$ cat src/rtl/mem_resp_pkg.sv
// Shared types and constants for the memory response router: load funct3 codes,
// address-mux select encoding and the per-request tag recorded at issue time.
package mem_resp_pkg;

    localparam logic [2:0] LB  = 3'b000;
    localparam logic [2:0] LH  = 3'b001;
    localparam logic [2:0] LW  = 3'b010;
    localparam logic [2:0] LD  = 3'b011;
    localparam logic [2:0] LBU = 3'b100;
    localparam logic [2:0] LHU = 3'b101;
    localparam logic [2:0] LWU = 3'b110;

    localparam logic SEL_FETCH = 1'b0;
    localparam logic SEL_LOAD  = 1'b1;

    typedef struct packed {
        logic       sel;
        logic [2:0] addr_lsb;
        logic [2:0] funct3;
    } req_tag_t;

endpackage

$ cat src/rtl/req_tag_fifo.sv
// Synchronous FIFO of request tags; one entry per outstanding memory read.
// Full/empty derive from the registered count only, so there is no same-cycle bypass.
module req_tag_fifo
    import mem_resp_pkg::*;
#(
    parameter int unsigned DEPTH = 4
) (
    input  logic     clk_i,
    input  logic     rst_i,
    input  logic     push_i,
    input  req_tag_t wdata_i,
    input  logic     pop_i,
    output req_tag_t rdata_o,
    output logic     full_o,
    output logic     empty_o
);

    localparam int unsigned PW = $clog2(DEPTH);
    localparam int unsigned CW = PW + 1;

    req_tag_t        mem_q [DEPTH];
    logic [PW-1:0]   wr_ptr_q, wr_ptr_d;
    logic [PW-1:0]   rd_ptr_q, rd_ptr_d;
    logic [CW-1:0]   count_q, count_d;
    logic            push_ok, pop_ok;

    assign full_o  = (count_q == CW'(DEPTH));
    assign empty_o = (count_q == '0);
    assign push_ok = push_i & ~full_o;
    assign pop_ok  = pop_i & ~empty_o;
    assign rdata_o = mem_q[rd_ptr_q];

    // DEPTH is a power of two, so pointer overflow is the modulo wrap.
    always_comb begin
        wr_ptr_d = wr_ptr_q;
        rd_ptr_d = rd_ptr_q;
        count_d  = count_q;
        if (push_ok) begin
            wr_ptr_d = wr_ptr_q + PW'(1);
        end
        if (pop_ok) begin
            rd_ptr_d = rd_ptr_q + PW'(1);
        end
        case ({push_ok, pop_ok})
            2'b10:   count_d = count_q + CW'(1);
            2'b01:   count_d = count_q - CW'(1);
            default: count_d = count_q;
        endcase
    end

    always_ff @(posedge clk_i) begin
        if (rst_i) begin
            wr_ptr_q <= '0;
            rd_ptr_q <= '0;
            count_q  <= '0;
        end else begin
            wr_ptr_q <= wr_ptr_d;
            rd_ptr_q <= rd_ptr_d;
            count_q  <= count_d;
        end
    end

    always_ff @(posedge clk_i) begin
        if (push_ok) begin
            mem_q[wr_ptr_q] <= wdata_i;
        end
    end

endmodule

$ cat src/rtl/mem_resp_router.sv
// Routes in-order memory read responses to the instruction or load-data output,
// aligning and extending load data using the tag recorded when the request issued.
module mem_resp_router
    import mem_resp_pkg::*;
#(
    parameter int unsigned DATA_WIDTH = 64,
    parameter int unsigned DEPTH      = 4
) (
    input  logic                  clk,
    input  logic                  arst,
    input  logic                  i_req_valid,
    input  logic                  i_req_sel,
    input  logic [2:0]            i_req_addr_lsb,
    input  logic [2:0]            i_req_funct3,
    output logic                  o_req_ready,
    input  logic                  i_resp_valid,
    input  logic [DATA_WIDTH-1:0] i_resp_data,
    output logic                  o_resp_ready,
    output logic [31:0]           o_instr,
    output logic                  o_instr_valid,
    output logic [63:0]           o_load_data,
    output logic                  o_load_valid,
    output logic                  o_err
);

    req_tag_t push_tag, head_tag;
    logic     full, empty, push, pop;

    logic [DATA_WIDTH-1:0] shifted;
    logic [31:0]           fetch_word;
    logic [63:0]           load_ext;
    logic                  load_bad;
    logic                  fetch_bad;

    logic [31:0] instr_q, instr_d;
    logic        instr_valid_q, instr_valid_d;
    logic [63:0] load_q, load_d;
    logic        load_valid_q, load_valid_d;
    logic        err_q, err_d;

    assign o_req_ready  = ~full;
    assign o_resp_ready = ~empty;
    assign push         = i_req_valid & o_req_ready;
    assign pop          = i_resp_valid & o_resp_ready;

    assign push_tag = '{sel: i_req_sel, addr_lsb: i_req_addr_lsb, funct3: i_req_funct3};

    req_tag_fifo #(
        .DEPTH (DEPTH)
    ) u_tag_fifo (
        .clk_i   (clk),
        .rst_i   (arst),
        .push_i  (push),
        .wdata_i (push_tag),
        .pop_i   (pop),
        .rdata_o (head_tag),
        .full_o  (full),
        .empty_o (empty)
    );

    // The right shift zero-fills, which gives misaligned loads their zeroed upper bytes.
    always_comb begin
        shifted    = i_resp_data >> {head_tag.addr_lsb, 3'b000};
        fetch_word = head_tag.addr_lsb[2] ? i_resp_data[63:32] : i_resp_data[31:0];
        fetch_bad  = (head_tag.addr_lsb[1:0] != 2'b00);
        load_ext   = '0;
        load_bad   = 1'b0;
        case (head_tag.funct3)
            LB:  load_ext = {{56{shifted[7]}}, shifted[7:0]};
            LH: begin
                load_ext = {{48{shifted[15]}}, shifted[15:0]};
                load_bad = head_tag.addr_lsb[0];
            end
            LW: begin
                load_ext = {{32{shifted[31]}}, shifted[31:0]};
                load_bad = (head_tag.addr_lsb[1:0] != 2'b00);
            end
            LD: begin
                load_ext = shifted[63:0];
                load_bad = (head_tag.addr_lsb != 3'b000);
            end
            LBU: load_ext = {56'd0, shifted[7:0]};
            LHU: begin
                load_ext = {48'd0, shifted[15:0]};
                load_bad = head_tag.addr_lsb[0];
            end
            LWU: begin
                load_ext = {32'd0, shifted[31:0]};
                load_bad = (head_tag.addr_lsb[1:0] != 2'b00);
            end
            default: begin
                load_ext = '0;
                load_bad = 1'b1;
            end
        endcase
    end

    always_comb begin
        instr_d       = instr_q;
        instr_valid_d = 1'b0;
        load_d        = load_q;
        load_valid_d  = 1'b0;
        err_d         = err_q;
        // A response with nothing outstanding is left unconsumed but flagged.
        if (i_resp_valid && empty) begin
            err_d = 1'b1;
        end
        if (pop) begin
            if (head_tag.sel == SEL_FETCH) begin
                instr_d       = fetch_word;
                instr_valid_d = 1'b1;
                if (fetch_bad) begin
                    err_d = 1'b1;
                end
            end else begin
                load_d       = load_ext;
                load_valid_d = 1'b1;
                if (load_bad) begin
                    err_d = 1'b1;
                end
            end
        end
    end

    always_ff @(posedge clk) begin
        if (arst) begin
            instr_q       <= '0;
            instr_valid_q <= 1'b0;
            load_q        <= '0;
            load_valid_q  <= 1'b0;
            err_q         <= 1'b0;
        end else begin
            instr_q       <= instr_d;
            instr_valid_q <= instr_valid_d;
            load_q        <= load_d;
            load_valid_q  <= load_valid_d;
            err_q         <= err_d;
        end
    end

    assign o_instr       = instr_q;
    assign o_instr_valid = instr_valid_q;
    assign o_load_data   = load_q;
    assign o_load_valid  = load_valid_q;
    assign o_err         = err_q;

endmodule

$ cat config.mk
export PLATFORM = ihp-sg13g2
export DESIGN_NAME = mem_resp_router
export DESIGN_NICKNAME = d
export VERILOG_FILES = /design/src/rtl/mem_resp_pkg.sv /design/src/rtl/req_tag_fifo.sv /design/src/rtl/mem_resp_router.sv
export SDC_FILE = /design/constraint.sdc
export NUM_CORES = 1
export LEC_CHECK = 0
export BUFFER_PORTS_ARGS = -buffer_cell sg13g2_buf_2
export CAP_MARGIN = 5
export CORE_MARGIN = 20
export CORE_UTILIZATION = 55
export CTS_BUF_LIST = sg13g2_buf_8
export DETAILED_ROUTE_END_ITERATION = 10
export PLACE_DENSITY = 0.84
export RECOVER_POWER = 100
export SYNTH_ARGS = -nofsm -noshare
export SYNTH_HDL_FRONTEND = slang
export SYNTH_SLANG_ARGS = --single-unit
$ cat constraint.sdc
create_clock -name clk -period 5 [get_ports clk]
set_input_delay 0 -clock clk [delete_from_list [all_inputs] [get_ports clk]]
set_output_delay 0 -clock clk [all_outputs]
set_load 0.05 [all_outputs]
==> results of run 1 <==
flip-flops by register name, indices dropped and copies added (netlist names), 2 cells and up, named ones only:
| signal | cells |
|---|---|
| u_tag_fifo.rd_ptr_q | 2 |
| u_tag_fifo.count_q | 3 |
| u_tag_fifo.wr_ptr_q | 2 |
| o_instr | 32 |
| o_load_data | 64 |
| u_tag_fifo.mem_q | 28 |
worst reg2reg max path, stage by stage (launching register included):
cell,delay (ps)
dfrbpq_1,390
mux4_1,370
buf_1,220
buf_1,200
nand2_1,80
a21oi_1,100
nor3_1,160
nor4_1,400
buf_1,280
buf_1,240
a21oi_1,110
layout make-up:
cell class | instances | share of cell area, %
clock inverters | 8 | 0.240
flip-flops and latches | 136 | 36.7
repair buffers | 274 | 13.1
inverters | 16 | 0.490
tie cells | 136 | 5.44
clock buffers | 49 | 6.37
multi-input cells | 575 | 37.7
stage by stage:
stage,power (uW),util (%)
2_1_floorplan,3290,-
3_3_place_gp,3720,65.6
3_5_place_dp,3740,65.6
4_1_cts,4860,72.1
5_1_grt,5000,70.9
6_report,4810,70.9
cell usage in the layout (no fill, tap or decap), drive strengths merged:
master and count:
a21o 11, or2 3, dlygate4sd3 28, nand3 9, inv 24, tiehi 136
nor3 39, o21ai 61, nor4 2, nor2 97, mux4 21, nand3b 1
xor2 2, buf 295, nor2b 12, nand2 57, nand2b 13, dfrbpq 136
and4 1, a21oi 82, and2 8, or3 3, a22oi 31, mux2 118
xnor2 3, and3 1
power by group through the flow:
stage	registers, uW	clock network, uW	logic (uW)
final	1940	1090	1780
after global routing	1960	1150	1890
after CTS	1950	1090	1820
after detailed placement	1960	0	1790
after global placement	1950	0	1770
after floorplan	2220	0	1070
path summary, 6_finish.rpt:
kind | end | startpoint
worst min-delay path | o_instr[4] | i_resp_data[36]
worst max register to register | o_load_data[61] | flop
worst max-delay path | o_load_data[61] | flop
worst min register to register | o_instr[29] | o_instr[29]
metal layers:
layer | vias to the layer above | wire, um
Metal1 | 3605 | -
Metal2 | 3422 | 18600
Metal3 | 301 | 15300
Metal4 | 2 | 2270
Metal5 | - | 29
kinds of logic (layout without fill, tap and decap cells):
family | after synthesis | count (layout) | share of synthesized area, %
AO/OA/AOI/OAI | 185 | 185 | 13.5
other | 1 | 136 | 0.0506
buffers and inverters | 90 | 347 | 5.09
multiplexers | 139 | 139 | 20.5
XOR/XNOR | 5 | 5 | 0.506
AND/OR/NAND/NOR | 246 | 246 | 14.0
flip-flops | 136 | 136 | 46.4
==> impl_metrics.py, run 1 <==
metrics = {
    "grt": {
        "grt_start_max_net_pins": 17,
        "grt_pass1_vias": 7180,
        "antenna_found_initial": 0,
        "grt_busiest_layer": "Metal2",
        "use_metal3_pct": 17.5,
        "grt_use_total_pct": 11.7,
        "grt_use_metal4_pct": 0.927,
        "grt_overflow": 0,
        "grt_util_metal2_pct": 30.0,
        "grt_pass1_wl_um": 52400,
    },
    "power_and_ir_drop": {
        "switching_share_pct": 32.4,
        "pwr_density_cell_mw_per_mm2": 265,
        "switching_power_uw": 1560,
        "p_leak_uw": 0.571,
        "ir_drop_mv": 5.70,
        "comb_power_share_pct": 37.1,
        "p_clk_share_pct": 22.5,
        "seqPwrFrac_pct": 40.4,
        "p_int_uw": 3250,
    },
    "timing": {
        "setup_tns_ps": 0,
        "finalSetupViolCount": 0,
        "rsz0062_at_grt": "false",
        "period_share_pct": 53.8,
        "finalHoldViolations": 0,
        "finalCriticalPeriod_ps": 2690,
        "skew_ps": 12.0,
        "worst_pin_slew_ps": 515,
        "fmax_ghz": 0.372,
        "setup_slack_ps": 2310,
        "hold_slack_ps": 26.5,
        "drv_slew": 0,
        "relSlewSlack_pct": 79.5,
        "drv_fanout": 1,
    },
    "floorplan": {
        "die_h_um": 202,
        "pin_count": 176,
        "initial_core_util_pct": 56.1,
        "die_area_mm2": 0.0406,
        "core_mm2": 0.0256,
        "fp.dieW_um": 202,
        "fp-row-count": 42,
        "taps": 0,
    },
    "finish": {
        "regArea_mm2": 0.00666,
        "instances_no_fill": 1194,
        "diodes": 0,
        "drive_gt1_share_pct": 11.4,
        "multi_input_area_mm2": 0.00683,
        "final.fill_count": 1244,
        "nets": 1263,
        "synthToLayoutAreaGrowth_pct": 26.4,
        "final_area_mm2": 0.0181,
    },
    "min_path": {
        "whs_path_depth": 4,
        "hp-class": "in2reg",
    },
    "status": {
        "violations": "max-fanout violations",
        "status": "finished with violations",
    },
    "synthesis": {
        "yosysUniqueCellTypes": 32,
        "synth_commonest_cells": "dfrbpq_1 (136), mux2_1 (118), nor2_1 (97)",
        "synth_top_area_share_pct": 46.4,
        "synthFlopType": "dfrbpq_1",
        "syn_inst": 802,
        "synth-seq-cells": 136,
        "syn_avg_cell_area_um2": 17.9,
        "yosys.area.top_type": "dfrbpq_1",
        "yosys_warnings": 1,
        "synth_area_leaders": "dfrbpq_1 (46%), mux2_1 (15%), mux4_1 (5.6%), nor2_1 (4.9%), o21ai_1 (3.9%)",
        "yosysSeqAreaShare_pct": 46.4,
        "synth.most_common_cell": "dfrbpq_1",
        "synthesis.area_mm2": 0.0144,
    },
    "placed_design": {
        "place_congestion": 0.534,
        "placed_area_mm2": 0.0168,
        "dp_cells": 1109,
        "numPortBuffers": 175,
        "dp_worst_setup_slack_ps": 2520,
        "dp_hpwl_um": 28600,
    },
    "job": {
        "cap_violations": 0,
    },
    "setup_path": {
        "timing.critical_path.buf_inv": 4,
        "cp.depth": 10,
        "setup.worst_path.end_class": "flop",
        "worst-r2r-cell-count": 10,
        "timing.critical_path.mode_cell": "buf_1",
        "path_cells": "mux4_1 -> buf_1 -> buf_1 -> nand2_1 -> a21oi_1 -> nor3_1 -> nor4_1 -> buf_1 -> buf_1 -> a21oi_1",
        "cp.required_ps": 5180,
        "cpPeakStageDelay_ps": 400,
        "slowest_stage": "nor4_1",
        "arrival_ps": 2870,
        "critPathTopFamily": "buffers and inverters",
        "crit_type": "reg2reg",
        "rrSetupSlack_ps": 2310,
        "start_kind": "flop",
        "critPathMaxFanout": 8,
    },
    "cts": {
        "cts_resized": 0,
        "cts_setup_buffers": 0,
        "cts_tree": "done",
        "clkSinkCount": 136,
        "clk_pin_slew_ps": 30,
        "post_cts_hold_buffer_count": 28,
        "clock_latency_ps": 310,
        "root_buffer": "buf_8",
        "numCtsBuffers": 49,
        "clock_path_buffers": 3,
        "htreeDepth": 5,
    },
    "route": {
        "drt_iter0_drc": 668,
        "drt_wl_total_um": 36200,
        "drc": 0,
        "dr.pass1.iters": 5,
        "vias": 7330,
        "avgViaCountPerCell": 6.14,
        "drtAntennaViolNets": 0,
        "post_drt_wl_per_cell_um": 30.3,
    },
}
Note: power is estimated with default switching activity, not from simulation.
==> run 2: changes to the inputs <==
==> constraint.sdc (replaced) <==
create_clock -name clk -period 2.5 [get_ports clk]
set_input_delay 0 -clock clk [delete_from_list [all_inputs] [get_ports clk]]
set_output_delay 0 -clock clk [all_outputs]
set_load 0.05 [all_outputs]
==> impl_metrics.py, run 2 (synthesis gave the netlist of run 1 again) <==
metrics = {
    "finish": {
        "regArea_mm2": 0.00666,
        "synthToLayoutAreaGrowth_pct": 26.9,
        "multi_input_area_mm2": 0.00686,
        "diodes": 0,
        "final_cell_mix": "buf_1 (180), dfrbpq_1 (136), tiehi (136), mux2_1 (118), nor2_1 (97)",
        "final_common_cell": "buf_1",
        "drive_gt1_share_pct": 11.7,
        "largest_reg_flops": 64,
        "nets": 1270,
        "final.fill_count": 1219,
    },
    "setup_path": {
        "critPathMaxFanout": 8,
        "arrival_ps": 2410,
        "crit_type": "reg2reg",
        "cp.required_ps": 2670,
        "setup.worst_path.end_class": "flop",
        "start_kind": "flop",
    },
    "power_and_ir_drop": {
        "seqPwrFrac_pct": 40.1,
        "ir_drop_mv": 7.46,
        "switching_power_uw": 3160,
        "p_total_uw": 9670,
        "switching_share_pct": 32.7,
        "p_int_uw": 6510,
        "comb_power_share_pct": 37.5,
        "p_clk_share_pct": 22.4,
        "pwr_density_cell_mw_per_mm2": 531,
        "p_leak_uw": 0.576,
    },
    "cts": {
        "numCtsBuffers": 49,
        "root_buffer": "buf_8",
        "cts_tree": "done",
        "htreeDepth": 5,
        "clock_latency_ps": 310,
        "post_cts_hold_buffer_count": 26,
        "clk_pin_slew_ps": 20,
        "cts_setup_buffers": 0,
        "clock_path_buffers": 3,
        "clkSinkCount": 136,
        "cts_resized": 0,
    },
    "timing": {
        "setup_tns_ps": 0,
        "period_share_pct": 89.6,
        "finalSetupViolCount": 0,
        "relSlewSlack_pct": 80.4,
        "rsz0062_at_grt": "false",
        "drv_fanout": 1,
        "worst_pin_slew_ps": 492,
        "drv_slew": 0,
        "finalHoldViolations": 0,
        "skew_ps": 7.58,
        "hold_slack_ps": 14.6,
        "finalCriticalPeriod_ps": 2240,
        "fmax_ghz": 0.447,
    },
    "min_path": {
        "hp-class": "in2reg",
    },
    "route": {
        "dr.pass1.iters": 5,
        "drtAntennaViolNets": 0,
        "drt_iter0_drc": 520,
        "vias": 7404,
        "avgViaCountPerCell": 6.16,
        "drt_wl_total_um": 37200,
        "post_drt_wl_per_cell_um": 31.0,
        "drc": 0,
    },
    "floorplan": {
        "pin_count": 176,
        "fp.dieW_um": 202,
        "fp-row-count": 42,
        "die_h_um": 202,
        "initial_core_util_pct": 56.1,
        "core_mm2": 0.0256,
        "die_area_mm2": 0.0406,
        "taps": 0,
    },
    "placed_design": {
        "numPortBuffers": 175,
        "place_congestion": 0.537,
        "dp_hpwl_um": 29700,
    },
    "job": {
        "cap_violations": 0,
    },
    "grt": {
        "grt_pass1_wl_um": 54400,
        "use_metal3_pct": 17.8,
        "antenna_found_initial": 0,
        "grt_pass1_vias": 7326,
        "grt_busiest_layer": "Metal2",
        "grt_overflow": 0,
        "grt_util_metal2_pct": 31.6,
        "grt_use_total_pct": 12.1,
        "grt_start_max_net_pins": 17,
        "grt_use_metal4_pct": 0.574,
    },
    "status": {
        "violations": "max-fanout violations",
        "status": "finished with violations",
    },
}
## run 2: cell types whose count changed in the layout (fill, tap and decap cells not counted)
cell           before  now
a21oi_2            12   13
nor4_2              0    1
nor3_1             39   37
buf_1             172  180
dlygate4sd3_1      28   27
a21oi_1            70   69
nor4_1              2    1
nor3_2              0    2
## run 2: worst paths after layout
check	from	endpoint	slack, ps	cells after the start
setup / recovery	flop	o_load_data[38]	260	8
hold / removal	i_resp_data[19]	o_instr[19]	10	4
setup reg to reg	flop	o_load_data[38]	260	8
hold reg to reg	o_instr[4]	o_instr[4]	310	2
## run 2: layout make-up
type / instances / area share (%)
clock buffers: 49 / 6.34
flip-flops and latches: 136 / 36.6
tie cells: 136 / 5.42
inverters: 16 / 0.488
multi-input cells: 575 / 37.7
clock inverters: 8 / 0.239
repair buffers: 281 / 13.3
## run 2: power groups by stage
stage,Clock (uW),Combinational (uW),Sequential [uW]
6_report,2170,3630,3880
5_1_grt,2290,3840,3920
4_1_cts,2170,3680,3890
3_5_place_dp,0,3640,3910
3_3_place_gp,0,3580,3890
2_1_floorplan,0,2140,4440
## run 2: stage by stage
step	area [um2]	setup slack [ps]	std cells	util (%)
2_1_floorplan	15300	744	937	-
3_3_place_gp	16900	431	1117	65.9
3_5_place_dp	16900	343	1117	65.9
4_1_cts	18500	331	1200	72.2
5_1_grt	18200	121	1201	71.2
6_report	18200	261	1201	71.2
## run 2: layer usage
layer | part of all wire, % | routed length, um
Metal4 | 5.6 | 2080
Metal2 | 52 | 19500
Metal5 | 0.28 | 106
Metal3 | 42 | 15600
## run 2: critical path: stages (launching register included)
cell and delay, ps:
dfrbpq_1 260, mux4_1 300, buf_1 190, mux2_1 230
mux4_1 220, and2_1 120, nor4_2 390, buf_1 260
a21oi_1 120
==> run 3: changes to the inputs <==
--- a/config.mk
+++ b/config.mk
@@ -15,4 +15,5 @@
 export RECOVER_POWER = 100
 export SYNTH_ARGS = -nofsm -noshare
 export SYNTH_HDL_FRONTEND = slang
+export SYNTH_HIERARCHICAL = 1
 export SYNTH_SLANG_ARGS = --single-unit
==> impl_metrics.py, run 3 <==
metrics = {
    "status": {
        "status": "finished with violations",
        "violations": "max-fanout violations",
    },
    "timing": {
        "setup_tns_ps": 0,
        "drv_slew": 0,
        "finalHoldViolations": 0,
        "rsz0062_at_grt": "false",
        "finalCriticalPeriod_ps": 2370,
        "skew_ps": 22.3,
        "fmax_ghz": 0.421,
        "relSlewSlack_pct": 74.0,
        "worst_pin_slew_ps": 653,
        "period_share_pct": 94.9,
        "drv_fanout": 1,
        "finalSetupViolCount": 0,
    },
    "finish": {
        "synthToLayoutAreaGrowth_pct": 26.3,
        "drive_gt1_share_pct": 10.6,
        "largest_reg_flops": 64,
        "final_cell_mix": "buf_1 (187), dfrbpq_1 (136), tiehi (136), mux2_1 (87), buf_2 (76)",
        "final_common_cell": "buf_1",
        "diodes": 0,
        "utilization_pct": 71.1,
        "nets": 1294,
    },
    "cts": {
        "htreeDepth": 5,
        "root_buffer": "buf_8",
        "cts_tree": "done",
        "cts_resized": 0,
        "clkSinkCount": 136,
        "numCtsBuffers": 49,
        "clock_latency_ps": 320,
        "clock_path_buffers": 3,
        "clk_pin_slew_ps": 30,
    },
    "synthesis": {
        "synth_commonest_cells": "dfrbpq_1 (136), mux2_1 (87), nand2_1 (75), nor2_1 (75)",
        "synth_area_leaders": "dfrbpq_1 (46%), mux2_1 (11%), mux4_1 (6.1%), a221oi_1 (5.3%), a21oi_1 (3.8%)",
        "yosysSeqAreaShare_pct": 46.2,
        "synth.most_common_cell": "dfrbpq_1",
        "synthFlopType": "dfrbpq_1",
        "yosysUniqueCellTypes": 36,
        "syn_avg_cell_area_um2": 17.6,
        "syn_inst": 820,
        "synth-seq-cells": 136,
        "yosys.area.top_type": "dfrbpq_1",
        "yosys_warnings": 4,
        "synth_top_area_share_pct": 46.2,
        "synthesis.area_mm2": 0.0144,
    },
    "grt": {
        "antenna_found_initial": 0,
        "grt_overflow": 0,
        "grt_use_total_pct": 12.4,
        "grt_start_max_net_pins": 17,
        "grt_pass1_vias": 7784,
        "grt_pass1_wl_um": 57300,
    },
    "floorplan": {
        "fp.dieW_um": 202,
        "taps": 0,
        "die_area_mm2": 0.0407,
        "die_h_um": 202,
        "fp-row-count": 42,
        "core_mm2": 0.0256,
        "initial_core_util_pct": 56.3,
        "pin_count": 176,
    },
    "setup_path": {
        "setup.worst_path.end_class": "flop",
        "critPathMaxFanout": 7,
        "arrival_ps": 2570,
        "crit_type": "reg2reg",
        "cp.required_ps": 2690,
        "start_kind": "flop",
    },
    "power_and_ir_drop": {
        "p_leak_uw": 0.571,
        "switching_share_pct": 25.5,
        "pwr_density_cell_mw_per_mm2": 398,
        "p_clk_share_pct": 30.6,
        "ir_drop_mv": 4.88,
        "seqPwrFrac_pct": 46.9,
        "switching_power_uw": 1840,
        "p_int_uw": 5400,
        "comb_power_share_pct": 22.4,
    },
    "route": {
        "drc": 0,
        "drt_iter0_drc": 582,
        "wl_metal4_um": 2910,
        "post_drt_wl_per_cell_um": 31.8,
        "drt-metal2-wl_um": 18900,
        "avgViaCountPerCell": 6.26,
        "wl_metal3_um": 17100,
        "dr.pass1.iters": 5,
        "vias": 7671,
        "drtAntennaViolNets": 0,
        "drt_wl_total_um": 38900,
    },
    "job": {
        "cap_violations": 0,
    },
    "min_path": {
        "hp-class": "in2reg",
    },
    "placed_design": {
        "dp_hpwl_um": 29800,
        "place_congestion": 0.606,
        "numPortBuffers": 175,
    },
}
[run 3: cell count changes after synthesis, sizes merged, moves of 2 or more]
cell / before / now
a21o: 11 / 2
a21oi: 82 / 61
a221oi: 0 / 53
and2: 8 / 33
inv: 16 / 59
mux2: 118 / 87
mux4: 21 / 23
nand2: 57 / 75
nand2b: 13 / 9
nor2: 97 / 76
nor2b: 12 / 16
nor3: 39 / 13
o21ai: 61 / 42
or2: 3 / 9
[run 3: power groups by stage]
stage,clock network (uW),logic (uW),registers (uW)
2_1_floorplan,0,1020,3550
3_3_place_gp,0,1530,3410
3_5_place_dp,0,1550,3420
4_1_cts,2190,1590,3400
5_1_grt,2320,1720,3420
6_report,2220,1620,3400
[run 3: cell families (layout without fill, tap and decap cells)]
| kind of cell | Yosys count | in the layout | synth area share, % |
|---|---|---|---|
| and+or+nand+nor | 247 | 247 | 14.0 |
| AOI/OAI and AO/OA | 189 | 189 | 14.3 |
| DFF | 136 | 136 | 46.2 |
| buffers and inverters | 133 | 404 | 7.96 |
| muxes | 110 | 110 | 17.0 |
| xor gates and xnor gates | 3 | 3 | 0.302 |
| other | 2 | 136 | 0.101 |
[run 3: layer usage]
metal / share of wire, % / GRT usage, %
Metal2: 48 / 30.8
Metal4: 7.5 / 0.979
Metal3: 44 / 19.4
Metal5: 0.051 / 0
[run 3: final timing paths]
check | from | to | slack (ps) | cells after the start
hold reg to reg | o_load_data[36] | o_load_data[36] | 300 | 2
setup reg to reg | flop | o_load_data[58] | 130 | 9
setup / recovery | flop | o_load_data[58] | 130 | 9
hold / removal | i_resp_data[4] | o_instr[4] | 20 | 5
[run 3: timing repair]
action | in CTS | in global routing
hold buffers | 25 | 0
endpoints found under the setup margin | 0 | 1
setup buffers | 0 | 2
endpoints found under the hold margin | 45 | 0
[run 3: worst max-delay path, cell delays in order (launching register included)]
cell and delay, ps:
dfrbpq_1 300, mux4_1 250, buf_1 160, mux2_1 190, mux4_1 240, a221oi_1 270
nor2b_2 200, buf_1 170, a221oi_1 90, dlygate4sd3_1 390
[run 3: area by class of cell]
type                       count  area (um2)
clock inverter                 8        43.5
fill                        1199        7400
clock buffer                  49        1160
tie                          136         987
inverter                      59         323
timing repair buffer         288        2450
sequential                   136        6660
multi-input combinational    549        6580
[run 3: per-stage QoR]
| stage | total power (uW) | hold WS, ps | cells | area [um2] | setup slack, ps |
|---|---|---|---|---|---|
| floorplan | 4580 | 52.7 | 954 | 15400 | 510 |
| finish | 7240 | 21.8 | 1225 | 18200 | 127 |
| CTS | 7180 | 0.612 | 1223 | 18400 | 40.1 |
| global placement | 4940 | 216 | 1141 | 16800 | 476 |
| detailed placement | 4970 | 215 | 1141 | 16800 | 404 |
| global route | 7460 | 6.58 | 1225 | 18200 | 44.7 |
